$ cat src/rtl/alu_seq_pkg.sv
// rtl/alu_seq_pkg.sv - shared enums, flag indices and command classifiers for alu_sequencer
package alu_seq_pkg;

   // ALU command encoding (identical to the ALU's own decode)
   typedef enum logic [3:0] {
      CMD_AND = 4'b0000,
      CMD_EOR = 4'b0001,
      CMD_SUB = 4'b0010,
      CMD_RSB = 4'b0011,
      CMD_ADD = 4'b0100,
      CMD_ADC = 4'b0101,
      CMD_SBC = 4'b0110,
      CMD_RSC = 4'b0111,
      CMD_TST = 4'b1000,
      CMD_TEQ = 4'b1001,
      CMD_CMP = 4'b1010,
      CMD_CMN = 4'b1011,
      CMD_ORR = 4'b1100,
      CMD_MOV = 4'b1101,
      CMD_BIC = 4'b1110,
      CMD_MVN = 4'b1111
   } alu_cmd_e;

   // ARM condition field encoding
   typedef enum logic [3:0] {
      COND_EQ = 4'b0000,
      COND_NE = 4'b0001,
      COND_CS = 4'b0010,
      COND_CC = 4'b0011,
      COND_MI = 4'b0100,
      COND_PL = 4'b0101,
      COND_VS = 4'b0110,
      COND_VC = 4'b0111,
      COND_HI = 4'b1000,
      COND_LS = 4'b1001,
      COND_GE = 4'b1010,
      COND_LT = 4'b1011,
      COND_GT = 4'b1100,
      COND_LE = 4'b1101,
      COND_AL = 4'b1110,
      COND_NV = 4'b1111
   } cond_e;

   // Sequencer states
   typedef enum logic [1:0] {
      ST_IDLE   = 2'b00,
      ST_EXEC   = 2'b01,
      ST_RESULT = 2'b10
   } state_e;

   // Bit positions inside the NZCV nibble
   localparam int unsigned FLAG_N = 3;
   localparam int unsigned FLAG_Z = 2;
   localparam int unsigned FLAG_C = 1;
   localparam int unsigned FLAG_V = 0;

   // Arithmetic ops produce all four flags from the adder
   function automatic logic is_arith(input logic [3:0] cmd);
      return cmd inside {CMD_SUB, CMD_RSB, CMD_ADD, CMD_ADC,
                         CMD_SBC, CMD_RSC, CMD_CMP, CMD_CMN};
   endfunction

   // Compare/test ops set flags only and never write back
   function automatic logic is_test(input logic [3:0] cmd);
      return cmd inside {CMD_TST, CMD_TEQ, CMD_CMP, CMD_CMN};
   endfunction

endpackage

$ cat src/rtl/alu_sequencer_cond_check.sv
// rtl/alu_sequencer_cond_check.sv - combinational ARM condition-code evaluator
module cond_check
   import alu_seq_pkg::*;
(
   input  logic [3:0] cond,
   input  logic [3:0] nzcv,
   output logic       pass
);

   logic n;
   logic z;
   logic c;
   logic v;

   assign n = nzcv[FLAG_N];
   assign z = nzcv[FLAG_Z];
   assign c = nzcv[FLAG_C];
   assign v = nzcv[FLAG_V];

   // Decode the condition field against the current flags
   always_comb begin
      pass = 1'b0;
      case (cond_e'(cond))
         COND_EQ: pass = z;
         COND_NE: pass = !z;
         COND_CS: pass = c;
         COND_CC: pass = !c;
         COND_MI: pass = n;
         COND_PL: pass = !n;
         COND_VS: pass = v;
         COND_VC: pass = !v;
         COND_HI: pass = c && !z;
         COND_LS: pass = !c || z;
         COND_GE: pass = (n == v);
         COND_LT: pass = (n != v);
         COND_GT: pass = !z && (n == v);
         COND_LE: pass = z || (n != v);
         COND_AL: pass = 1'b1;
         COND_NV: pass = 1'b0;
         default: pass = 1'b0;
      endcase
   end

endmodule

$ cat src/rtl/alu_sequencer.sv
// rtl/alu_sequencer.sv - ALU issue/commit sequencer and NZCV owner; ALU_SEQ_CONDEXEC_EN enables conditional execution
module alu_sequencer
   import alu_seq_pkg::*;
#(
   parameter int DATA_W = 32,
   parameter int RD_W   = 4
) (
   input  logic              CLOCK_50,
   input  logic              RESET,
   input  logic              req_valid,
   output logic              req_ready,
   input  logic [3:0]        req_cond,
   input  logic [3:0]        req_cmd,
   input  logic              req_set_flags,
   input  logic [RD_W-1:0]   req_rd,
   input  logic [DATA_W-1:0] req_src1,
   input  logic [DATA_W-1:0] req_src2,
   input  logic              req_shift_carry,
   input  logic              req_was_shifted,
   output logic [DATA_W-1:0] alu_src1,
   output logic [DATA_W-1:0] alu_src2,
   output logic [3:0]        alu_cmd,
   output logic              alu_shift_carry,
   output logic              alu_was_shifted,
   output logic [3:0]        alu_flags,
   input  logic [DATA_W-1:0] alu_result,
   input  logic [3:0]        alu_nzcv,
   output logic [3:0]        flags,
   output logic              wb_valid,
   output logic [RD_W-1:0]   wb_rd,
   output logic [DATA_W-1:0] wb_data
);

   state_e            state;
   state_e            state_nx;
   logic              cond_pass;
   logic              issue;
   logic              commit;
   logic [RD_W-1:0]   rd_q;
   logic              set_flags_q;
   logic [3:0]        flags_nx;
   logic              upd_flags;
   logic              do_wb;

`ifdef ALU_SEQ_CONDEXEC_EN
   cond_check u_cond_check (
      .cond (req_cond),
      .nzcv (flags),
      .pass (cond_pass)
   );
`else
   // Without conditional execution every op behaves as AL
   logic unused_cond;
   assign unused_cond = ^req_cond;
   assign cond_pass   = 1'b1;
`endif

   // The ALU always sees the architectural flags (ADC/SBC/RSC carry-in)
   assign alu_flags = flags;

   // State register
   always_ff @(posedge CLOCK_50) begin
      if (RESET) begin
         state <= ST_IDLE;
      end else begin
         state <= state_nx;
      end
   end

   // Next-state: a failed condition is consumed in place, a passing one runs EXEC then RESULT
   always_comb begin
      state_nx = state;
      case (state)
         ST_IDLE:   if (req_valid && cond_pass) state_nx = ST_EXEC;
         ST_EXEC:   state_nx = ST_RESULT;
         ST_RESULT: state_nx = ST_IDLE;
         default:   state_nx = ST_IDLE;
      endcase
   end

   // State-decoded controls: handshake, issue strobe and commit strobe
   always_comb begin
      req_ready = 1'b0;
      issue     = 1'b0;
      commit    = 1'b0;
      case (state)
         ST_IDLE: begin
            req_ready = !RESET;
            issue     = req_valid && cond_pass;
         end
         ST_RESULT: commit = 1'b1;
         default: ;
      endcase
   end

   // Latch the accepted op; alu_* double as the op latch and hold between issues
   always_ff @(posedge CLOCK_50) begin
      if (RESET) begin
         alu_src1        <= '0;
         alu_src2        <= '0;
         alu_cmd         <= '0;
         alu_shift_carry <= 1'b0;
         alu_was_shifted <= 1'b0;
         rd_q            <= '0;
         set_flags_q     <= 1'b0;
      end else if (issue) begin
         alu_src1        <= req_src1;
         alu_src2        <= req_src2;
         alu_cmd         <= req_cmd;
         alu_shift_carry <= req_shift_carry;
         alu_was_shifted <= req_was_shifted;
         rd_q            <= req_rd;
         set_flags_q     <= req_set_flags;
      end
   end

   // Merge ALU flags into NZCV: arithmetic takes all four, logical keeps V and keeps C unless shifted
   always_comb begin
      upd_flags = is_test(alu_cmd) || set_flags_q;
      do_wb     = !is_test(alu_cmd);
      flags_nx  = flags;
      if (is_arith(alu_cmd)) begin
         flags_nx = alu_nzcv;
      end else begin
         flags_nx[FLAG_N] = alu_nzcv[FLAG_N];
         flags_nx[FLAG_Z] = alu_nzcv[FLAG_Z];
         if (alu_was_shifted) begin
            flags_nx[FLAG_C] = alu_nzcv[FLAG_C];
         end
      end
   end

   // Commit in RESULT: register writeback and flags; a reset here drops the op
   always_ff @(posedge CLOCK_50) begin
      if (RESET) begin
         flags    <= '0;
         wb_valid <= 1'b0;
         wb_rd    <= '0;
         wb_data  <= '0;
      end else begin
         wb_valid <= 1'b0;
         if (commit) begin
            if (upd_flags) begin
               flags <= flags_nx;
            end
            if (do_wb) begin
               wb_valid <= 1'b1;
               wb_rd    <= rd_q;
               wb_data  <= alu_result;
            end
         end
      end
   end

endmodule

$ cat config.mk
export PLATFORM = ihp-sg13g2
export DESIGN_NAME = alu_sequencer
export DESIGN_NICKNAME = d
export VERILOG_FILES = /design/src/rtl/alu_seq_pkg.sv /design/src/rtl/alu_sequencer_cond_check.sv /design/src/rtl/alu_sequencer.sv
export SDC_FILE = /design/constraint.sdc
export NUM_CORES = 1
export LEC_CHECK = 0
export ABC_CLOCK_PERIOD_IN_PS = 1250
export BUFFER_PORTS_ARGS = -buffer_cell sg13g2_buf_4
export CORE_MARGIN = 18
export CORE_UTILIZATION = 50
export CTS_BUF_LIST = sg13g2_buf_4 sg13g2_buf_8
export CTS_CLUSTER_SIZE = 7
export DETAILED_ROUTE_END_ITERATION = 16
export PLACE_DENSITY = 0.9
export SETUP_SLACK_MARGIN = 0.05
export SLEW_MARGIN = 20
export SYNTH_ARGS = -nofsm -noshare
export SYNTH_HDL_FRONTEND = slang
export SYNTH_SLANG_ARGS = --single-unit
$ cat constraint.sdc
create_clock -name CLOCK_50 -period 1.25 [get_ports CLOCK_50]
set_clock_uncertainty 0.05 [all_clocks]
set_input_delay 0 -clock CLOCK_50 [delete_from_list [all_inputs] [get_ports CLOCK_50]]
set_output_delay 0 -clock CLOCK_50 [all_outputs]
set_load 0.005 [all_outputs]
==> out/results.txt, run 1 <==
Setup ws final: 102 ps
WL Metal4: 3100 um
Antenna cells: 0
Synth unique cells: 24
Largest net degree at the start of global routing: 17
Tmin final: 1150 ps
Setup TNS: 0 ps
Data arrival, critical path: 1270 ps
Sink Count: 118
Sequential area share after synthesis: 0.583
CP required: 1370 ps
Yosys Warn Count: 1
Flops & latches, synth: 118
Mapped cell area: 0.00992 mm2
Drt pass-1 iters: 5
Synth area leaders: dfrbpq_1, nand2_1, a21oi_2, nand2_2, a21oi_1
GRT Total Usage: 0.148
Routed vias/inst: 5.60
Yosys top cell by area: dfrbpq_1
Placed inst area: 0.0139 mm2
Cts bufs inserted: 49
Worst hold slack: 188 ps
Max Clk Rate: 0.871 GHz
Vias in the first global route: 6,027
Boundary Pins: 234
HPWL after DPL: 19,900 um
Leak: 366 nW
Core Box Area: 0.0196 mm2
Crit Path Class: reg2reg
Wl on Metal2: 18,400 um
First-pass GRT wire length: 50,200 um
Fraction of layout cells with a size suffix above 1: 0.398
CTS Buffer Depth: 3
Final hold viol count: 0
DIE HEIGHT: 177 um
CTS H-Tree Depth: 5
Synthesized instance count: 525
Final net count: 1,172
Count leader, synth: nand2_1
PD cells: 641 mW/mm2
Avg WL per Cell: 32.3 um
DR iter-0 viols: 448
Max-Slew Margin vs Limit: 0.891
CTS tree: done
Run status: finished with violations
Synth top area share: 0.583
Final-report setup violation count: 0
Critical Path Source Type: flip-flop
Max Cap Viol: 0
DRT Wirelength: 34,300 um
DR WL Metal3: 12,800 um
Row Count: 37
Top FF cell, synth: dfrbpq_1
Avg Synthesized Cell Area: 18.9 um2
Total global routing overflow: 0
Max VDD drop: 10,400 uV
Tap Cells: 0
Initial antenna violation count: 0
Design Power: 10.9 mW
Total number of vias: 5,944
Reg clk slew, reported paths: 30 ps
Failing checks: max-fanout violations
Initial core utilization: 0.506
Root Driver: buf_8
Post-route ant nets: 0
Final Cell Area: 0.0170 mm2
Die area: 0.0313 mm2
Pins Over Slew Limit: 0
CP max FO: 7
Port Buffers: 229
DRC violations left: 0
Worst skew pair latency: 300 ps
Routability Congestion: 0.596
Worst slew pin tran: 273 ps
Worst setup EP type: flip-flop
Hold Crit Class: in2reg
Area Growth Syn to Fin: 71.6%
Die Width: 177 um
Final period util: 0.918
Post-synth top cells: nand2_1, dfrbpq_1, a21oi_1, nand2_2, a21oi_2
Max-fanout violation count: 1
Layout fillers: 563
RSZ-0062 raised after global routing: yes
Setup WS pre-CTS: 99.7 ps
==> state kept, by name, summed over array words and instances (netlist names) <==
signal and flops:
wb_valid 1, alu_cmd 4, alu_src1 32, set_flags_q 1, rd_q 4, wb_rd 4
alu_flags 4, alu_src2 32, state 2, wb_data 32, alu_shift_carry 1, alu_was_shifted 1
==> path summary, 6_finish.rpt <==
kind / startpoint / end / slack [ps] / cells after the start
max reg2reg: state[0]$_SDFFE_PP0P_ / alu_cmd[2]$_SDFFE_PP0P_ / 100 / 5
max: state[0]$_SDFFE_PP0P_ / alu_cmd[2]$_SDFFE_PP0P_ / 100 / 5
min reg2reg: state[1]$_SDFFE_PP0P_ / state[1]$_SDFFE_PP0P_ / 250 / 1
min: RESET / wb_data[30]$_SDFFE_PP0P_ / 190 / 3
==> power by group <==
group,switching (mW),internal (mW)
logic,0.512,0.664
registers,0.0813,5.33
clock network,1.43,2.89
==> layer usage <==
metal,track usage,share of wire
Metal5,0,0.00015
Metal2,0.406,0.54
Metal4,0.0260,0.090
Metal3,0.190,0.37
==> area by class of cell <==
cell class	count	area [um2]	area share
clock buffers	49	1160	0.0679
clock inverters	10	54.4	0.00320
inverters	3	16.3	0.000959
multi-input cells	361	3410	0.200
flip-flops and latches	118	5780	0.340
tie cells	118	856	0.0503
repair buffers	403	5750	0.338
==> cells in the final DEF, fill, tap and decap left out <==
cell type        n
nand3b_1         1
nor2b_1          6
a21oi_1         62
nor2b_2          1
nand2b_2         1
buf_4          238
and2_2           1
dfrbpq_1       116
nor3_1           2
nor2_1           1
a21oi_2         50
dlygate4sd3_1  114
mux2_1           3
buf_1           33
buf_2           16
nand2b_1         4
a221oi_1         1
o21ai_1          1
nand2_1        163
and2_1           1
inv_1           13
nor2_2           2
nand2_2         61
tiehi          118
dfrbpq_2         2
buf_8           51
==> through the flow <==
step / instances / util
final: 1062 / 0.869
after global routing: 1062 / 0.869
after CTS: 1061 / 0.868
after detailed placement: 887 / 0.710
after global placement: 887 / 0.710
after floorplan: 642 / -
==> logic make-up (layout without fill, tap and decap cells) <==
family	count (synthesis)	in the layout	share of synthesized area
AO/OA/AOI/OAI	114	114	0.132
buffers and inverters	45	465	0.0739
flip-flops	118	118	0.583
multiplexers	3	3	0.00549
other	1	118	0.000731
AND/OR/NAND/NOR	244	244	0.205
==> critical path: stages (launching register included) <==
cell	delay, ps
dfrbpq_2	200
nor2_2	80
and2_2	190
nand2_2	80
a21oi_2	60
dlygate4sd3_1	380
==> timing repair <==
item                                   4_1_cts  5_1_grt
endpoints found under the hold margin      112        0
setup endpoints to repair                    0       40
setup buffers                                0        2
gates resized for setup                      0        8
hold buffers                               115        0
Power figures use the tool's default switching activity.
==> run 2: changes to the inputs <==
--- a/config.mk
+++ b/config.mk
@@ -5,14 +5,14 @@
 export SDC_FILE = /design/constraint.sdc
 export NUM_CORES = 1
 export LEC_CHECK = 0
-export ABC_CLOCK_PERIOD_IN_PS = 1250
+export ABC_CLOCK_PERIOD_IN_PS = 1000
 export BUFFER_PORTS_ARGS = -buffer_cell sg13g2_buf_4
 export CORE_MARGIN = 18
-export CORE_UTILIZATION = 50
+export CORE_UTILIZATION = 46
 export CTS_BUF_LIST = sg13g2_buf_4 sg13g2_buf_8
 export CTS_CLUSTER_SIZE = 7
 export DETAILED_ROUTE_END_ITERATION = 16
-export PLACE_DENSITY = 0.9
+export PLACE_DENSITY = 0.87
 export SETUP_SLACK_MARGIN = 0.05
 export SLEW_MARGIN = 20
 export SYNTH_ARGS = -nofsm -noshare
==> constraint.sdc (replaced) <==
create_clock -name CLOCK_50 -period 1 [get_ports CLOCK_50]
set_clock_uncertainty 0.05 [all_clocks]
set_input_delay 0 -clock CLOCK_50 [delete_from_list [all_inputs] [get_ports CLOCK_50]]
set_output_delay 0 -clock CLOCK_50 [all_outputs]
set_load 0.005 [all_outputs]
==> run 2 against run 1 <==
Net effect:
- global-route usage fell by 2.5 points
- critical path depth increased by 1
- critical path type unchanged
- sequential share of layout area decreased by 1.8 points
- design area grew 5.6%
- clock power is 24% higher
- combinational power increased by 40%
- setup slack got worse by 140 ps
- worst hold slack got worse by 170 ps
- sequential cell count unchanged
- maximum frequency up 11%
- the flow finishes with violations (max-fanout violations, negative setup slack)
- largest cell class is now non-clock buffers
- largest power group unchanged
==> out/results.txt, run 2 (same netlist as run 1, synthesis figures left out) <==
Final period util: 1.03
Total number of vias: 5,797
First-pass GRT wire length: 45,700 um
CTS H-Tree Depth: 5
Crit path depth: 6
Commonest non-fill, non-tap cell in the layout: buf_4
Setup ws final: -33.0 ps
Vias in the first global route: 5,820
Max-fanout violation count: 1
Reg clk slew, reported paths: 30 ps
Tap Cells: 0
Placed inst area: 0.0141 mm2
Final Cell Area: 0.0180 mm2
Area Growth Syn to Fin: 81.3%
DRC violations left: 0
Total global routing overflow: 0
Routed vias/inst: 5.31
Run status: finished with violations
Antenna cells: 0
Critical Path Source Type: flip-flop
Crit-path max cell delay: 180 ps
Final net count: 1,201
Port Buffers: 229
Final-report setup violation count: 5
Max-Slew Margin vs Limit: 0.882
Die area: 0.0334 mm2
Cts bufs inserted: 49
GRT Total Usage: 0.123
Crit Path Class: reg2reg
Final hold viol count: 0
Drt pass-1 iters: 5
Initial core utilization: 0.472
Max Clk Rate: 0.968 GHz
Pins Over Slew Limit: 0
Row Count: 38
Sink Count: 118
Max Cap Viol: 0
RSZ-0062 raised after global routing: yes
Failing checks: max-fanout violations, negative setup slack
R2R cell count: 6
CTS Buffer Depth: 3
Biggest regs: alu_src1: 32 flops, alu_src2: 32 flops, wb_data: 32 flops
Core Box Area: 0.0210 mm2
Post-route ant nets: 0
Max VDD drop: 33,400 uV
CP required: 1120 ps
CP bufs+invs: 2
Hold path cells: 4
Leak: 423 nW
CP max-delay cell: dfrbpq_1
Fraction of layout cells with a size suffix above 1: 0.458
HPWL after DPL: 19,400 um
CTS tree: done
Routability Congestion: 0.585
DR iter-0 viols: 469
Largest net degree at the start of global routing: 17
Initial antenna violation count: 0
Root Driver: buf_8
Most frequent cells in the layout: buf_4, nand2_1, tiehi, dlygate4sd3_1, dfrbpq_1
PD cells: 766 mW/mm2
Worst slew pin tran: 295 ps
Hold Crit Class: in2reg
Avg WL per Cell: 30.2 um
CP max FO: 8
Worst hold slack: 22.4 ps
Boundary Pins: 234
Tmin final: 1030 ps
Top cell family by delay on the critical path: simple AND/OR/NAND/NOR gates
DRT Wirelength: 32,900 um
Worst skew pair latency: 290 ps
Die Width: 183 um
FF-to-FF setup slack: -30 ps
Crit path cell chain: nor2b_2, nand2b_2, buf_8, buf_1, nand2_1, a21oi_1
Worst setup EP type: flip-flop
Data arrival, critical path: 1150 ps
DIE HEIGHT: 183 um
==> run 2: repair_timing <==
item,in CTS,in global routing
endpoints found under the setup margin,85,102
hold endpoints to repair,114,0
setup buffers,6,7
gates resized for setup,24,80
hold buffers,118,0
pin swaps,3,38
==> run 2: final timing paths <==
check                              end                      start
max              wb_rd[3]$_SDFFE_PP0P_    alu_cmd[3]$_SDFFE_PP0P_
min reg2reg  alu_src1[14]$_SDFFE_PP0P_  alu_src1[14]$_SDFFE_PP0P_
min               rd_q[3]$_SDFFE_PP0P_                      RESET
max reg2reg      wb_rd[3]$_SDFFE_PP0P_    alu_cmd[3]$_SDFFE_PP0P_
==> run 2: tightest hold or removal path, cell delays in order <==
cell     delay, ps
buf_4           90
buf_8           90
buf_4          120
a21oi_2         40
==> run 2: layout make-up <==
| cell class | instances | area [um2] |
|---|---|---|
| multi-input cells | 361 | 3660 |
| clock buffers | 49 | 1160 |
| fillers | 592 | 3040 |
| repair buffers | 432 | 6460 |
| clock inverters | 10 | 54.4 |
| flip-flops and latches | 118 | 5790 |
| tie cells | 118 | 856 |
| inverters | 3 | 16.3 |
==> run 2: routing by layer <==
metal   routed length [um]  vias to the layer above  track usage
Metal3               12600                      243        0.169
Metal4                2090                        4      0.00633
Metal2               18200                     2742        0.339
Metal5                  22                        -            0
Metal1                   -                     2808            -
==> run 2: power breakdown <==
part           switching, mW  total, mW  internal, mW
Clock                   1.76       5.37          3.61
Combinational          0.671       1.65         0.977
Sequential            0.0955       6.77          6.67
==> run 2: metrics by stage <==
step | total power [mW] | utilization | TNS, ps | cells | setup WS, ps
4_1_cts | 13.5 | 0.830 | 0 | 1084 | 28.9
3_5_place_dp | 7.91 | 0.671 | -65.4 | 901 | -26.8
6_report | 13.8 | 0.855 | -69.6 | 1091 | -33.0
5_1_grt | 14.2 | 0.855 | -1230 | 1091 | -104
2_1_floorplan | 7.30 | - | 0 | 642 | 110
3_3_place_gp | 7.88 | 0.671 | 0 | 901 | 19.3
==> run 3: changes to the inputs <==
--- a/config.mk
+++ b/config.mk
@@ -7,12 +7,14 @@
 export LEC_CHECK = 0
 export ABC_CLOCK_PERIOD_IN_PS = 1000
 export BUFFER_PORTS_ARGS = -buffer_cell sg13g2_buf_4
+export CORE_ASPECT_RATIO = 1.75
 export CORE_MARGIN = 18
-export CORE_UTILIZATION = 46
+export CORE_UTILIZATION = 41
 export CTS_BUF_LIST = sg13g2_buf_4 sg13g2_buf_8
 export CTS_CLUSTER_SIZE = 7
 export DETAILED_ROUTE_END_ITERATION = 16
-export PLACE_DENSITY = 0.87
+export PLACE_DENSITY = 0.8
+export RECOVER_POWER = 50
 export SETUP_SLACK_MARGIN = 0.05
 export SLEW_MARGIN = 20
 export SYNTH_ARGS = -nofsm -noshare
==> run 3 against run 2 <==
Net effect:
- the flow finishes with violations (max-fanout violations)
- sequential cell count stayed put
- highest routed layer is now Metal4
- largest cell class unchanged
- largest power group unchanged
- cell count is 0.64% lower
- setup slack better by 40 ps
- maximum frequency is 4.0% higher
- clock power is 0.9% lower
- core utilization is 10 points lower
- non-clock buffer count is 7 lower
- combinational power hardly changed
- worst hold slack better by 170 ps
- critical path type unchanged
==> out/results.txt, run 3 (same netlist as run 1, synthesis figures left out) <==
Crit Path Class: reg2reg
First-pass GRT wire length: 43,200 um
Final net count: 1,194
CP required: 1110 ps
R2R cell count: 6
Tmin final: 993 ps
Max Cap Viol: 0
Antenna cells: 0
Routed vias/inst: 5.04
HPWL after DPL: 19,000 um
Crit-path max cell delay: 170 ps
Die Width: 154 um
Worst skew pair latency: 290 ps
DR iter-0 viols: 305
DRT Wirelength: 30,000 um
CTS H-Tree Depth: 5
CTS tree: done
RSZ-0062 raised after global routing: yes
Max-Slew Margin vs Limit: 0.899
Final hold viol count: 0
Fraction of layout cells with a size suffix above 1: 0.395
Leak: 568 nW
Root Driver: buf_8
Largest net degree at the start of global routing: 17
CP max FO: 8
Biggest regs: alu_src1: 32 flops, alu_src2: 32 flops, wb_data: 32 flops
Final core area utilization: 0.755
Data arrival, critical path: 1110 ps
CP bufs+invs: 2
Initial core utilization: 0.415
Final-report setup violation count: 0
Area Growth Syn to Fin: 82.0%
Row Count: 54
Max Clk Rate: 1.01 GHz
Final Non-Filler Cells: 1,084
Run status: finished with violations
Total number of vias: 5,464
Final Cell Area: 0.0181 mm2
Drt pass-1 iters: 4
Hold path cells: 4
Tap Cells: 0
Failing checks: max-fanout violations
Core Box Area: 0.0239 mm2
Layout fillers: 899
Avg WL per Cell: 27.7 um
Routability Congestion: 0.560
DRC violations left: 0
Port Buffers: 229
Commonest non-fill, non-tap cell in the layout: buf_4
Cts bufs inserted: 49
Sink Count: 118
Critical Path Source Type: flip-flop
Crit path cell chain: nor2b_2, nand2b_1, buf_2, buf_8, nand2_1, a21oi_2
CP max-delay cell: dfrbpq_1
Final period util: 0.993
GRT Total Usage: 0.106
Most frequent cells in the layout: buf_4, tiehi, dfrbpq_1
Reg clk slew, reported paths: 20 ps
DIE HEIGHT: 242 um
Hold Crit Class: in2reg
Max VDD drop: 17,700 uV
CTS Buffer Depth: 3
Setup TNS: 0 ps
Max-fanout violation count: 1
Design Power: 13.7 mW
Die area: 0.0371 mm2
Worst setup EP type: flip-flop
Total global routing overflow: 0
Top cell family by delay on the critical path: simple AND/OR/NAND/NOR gates
Worst slew pin tran: 254 ps
Pins Over Slew Limit: 0
Vias in the first global route: 5,605
Placed inst area: 0.0142 mm2
Initial antenna violation count: 0
Placed Cells: 895
Crit path depth: 6
Post-route ant nets: 0
PD cells: 758 mW/mm2
Boundary Pins: 234
[run 3: changes by cell type in the layout (fill, tap and decap cells not counted), moves of 2 or more]
cell / delta
buf_4: -104
dlygate4sd2_1: +89
nand2_1: -23
nand2_2: +23
buf_1: +9
a21oi_1: -8
a21oi_2: +8
dlygate4sd3_1: -5
buf_16: +3
buf_8: +3
buf_2: -2
[run 3: final timing paths]
path / from / slack, ps / to
max: alu_cmd[3]$_SDFFE_PP0P_ / 7 / wb_data[7]$_SDFFE_PP0P_
min: req_src2[27] / 190 / alu_src2[27]$_SDFFE_PP0P_
max reg2reg: alu_cmd[3]$_SDFFE_PP0P_ / 7 / wb_data[7]$_SDFFE_PP0P_
min reg2reg: alu_src1[14]$_SDFFE_PP0P_ / 240 / alu_src1[14]$_SDFFE_PP0P_
[run 3: worst register-to-register path, stage delays in order, from the launching register on]
cell      delay (ps)
dfrbpq_1         170
nor2b_2          120
nand2b_1         110
buf_2            110
buf_8             90
nand2_1          100
a21oi_2          100
[run 3: per-layer routing]
metal / track usage / vias to the layer above / wire (um)
Metal1: - / 2791 / -
Metal2: 0.301 / 2526 / 17200
Metal3: 0.142 / 147 / 11700
Metal4: 0.00322 / 0 / 1160
Metal5: 0 / - / 0
[run 3: timing repair]
action | CTS | global route
resized for setup | 32 | 96
endpoints found under the hold margin | 113 | 1
setup buffers | 14 | 5
hold buffers | 112 | 1
setup endpoints to repair | 101 | 114
pin swaps | 7 | 32
[run 3: stage by stage]
stage               setup WS [ps]  hold slack, ps
CTS                          20.6            -166
finish                       6.52             195
global placement            -7.93             113
floorplan                     110            36.5
global route                -67.7             168
detailed placement          -95.3             116
[run 3: cell type report]
class / instances / area (um2) / area share
repair buffers: 425 / 6410 / 0.355
flip-flops and latches: 118 / 5780 / 0.320
multi-input cells: 361 / 3780 / 0.209
clock buffers: 49 / 1160 / 0.0640
tie cells: 118 / 856 / 0.0474
clock inverters: 10 / 54.4 / 0.00301
inverters: 3 / 16.3 / 0.000904
[run 3: power by group]
| part | internal (mW) | switching [mW] |
|---|---|---|
| sequential | 6.67 | 0.0744 |
| combinational | 0.955 | 0.665 |
| clock | 3.61 | 1.71 |
| total | 11.2 | 2.45 |
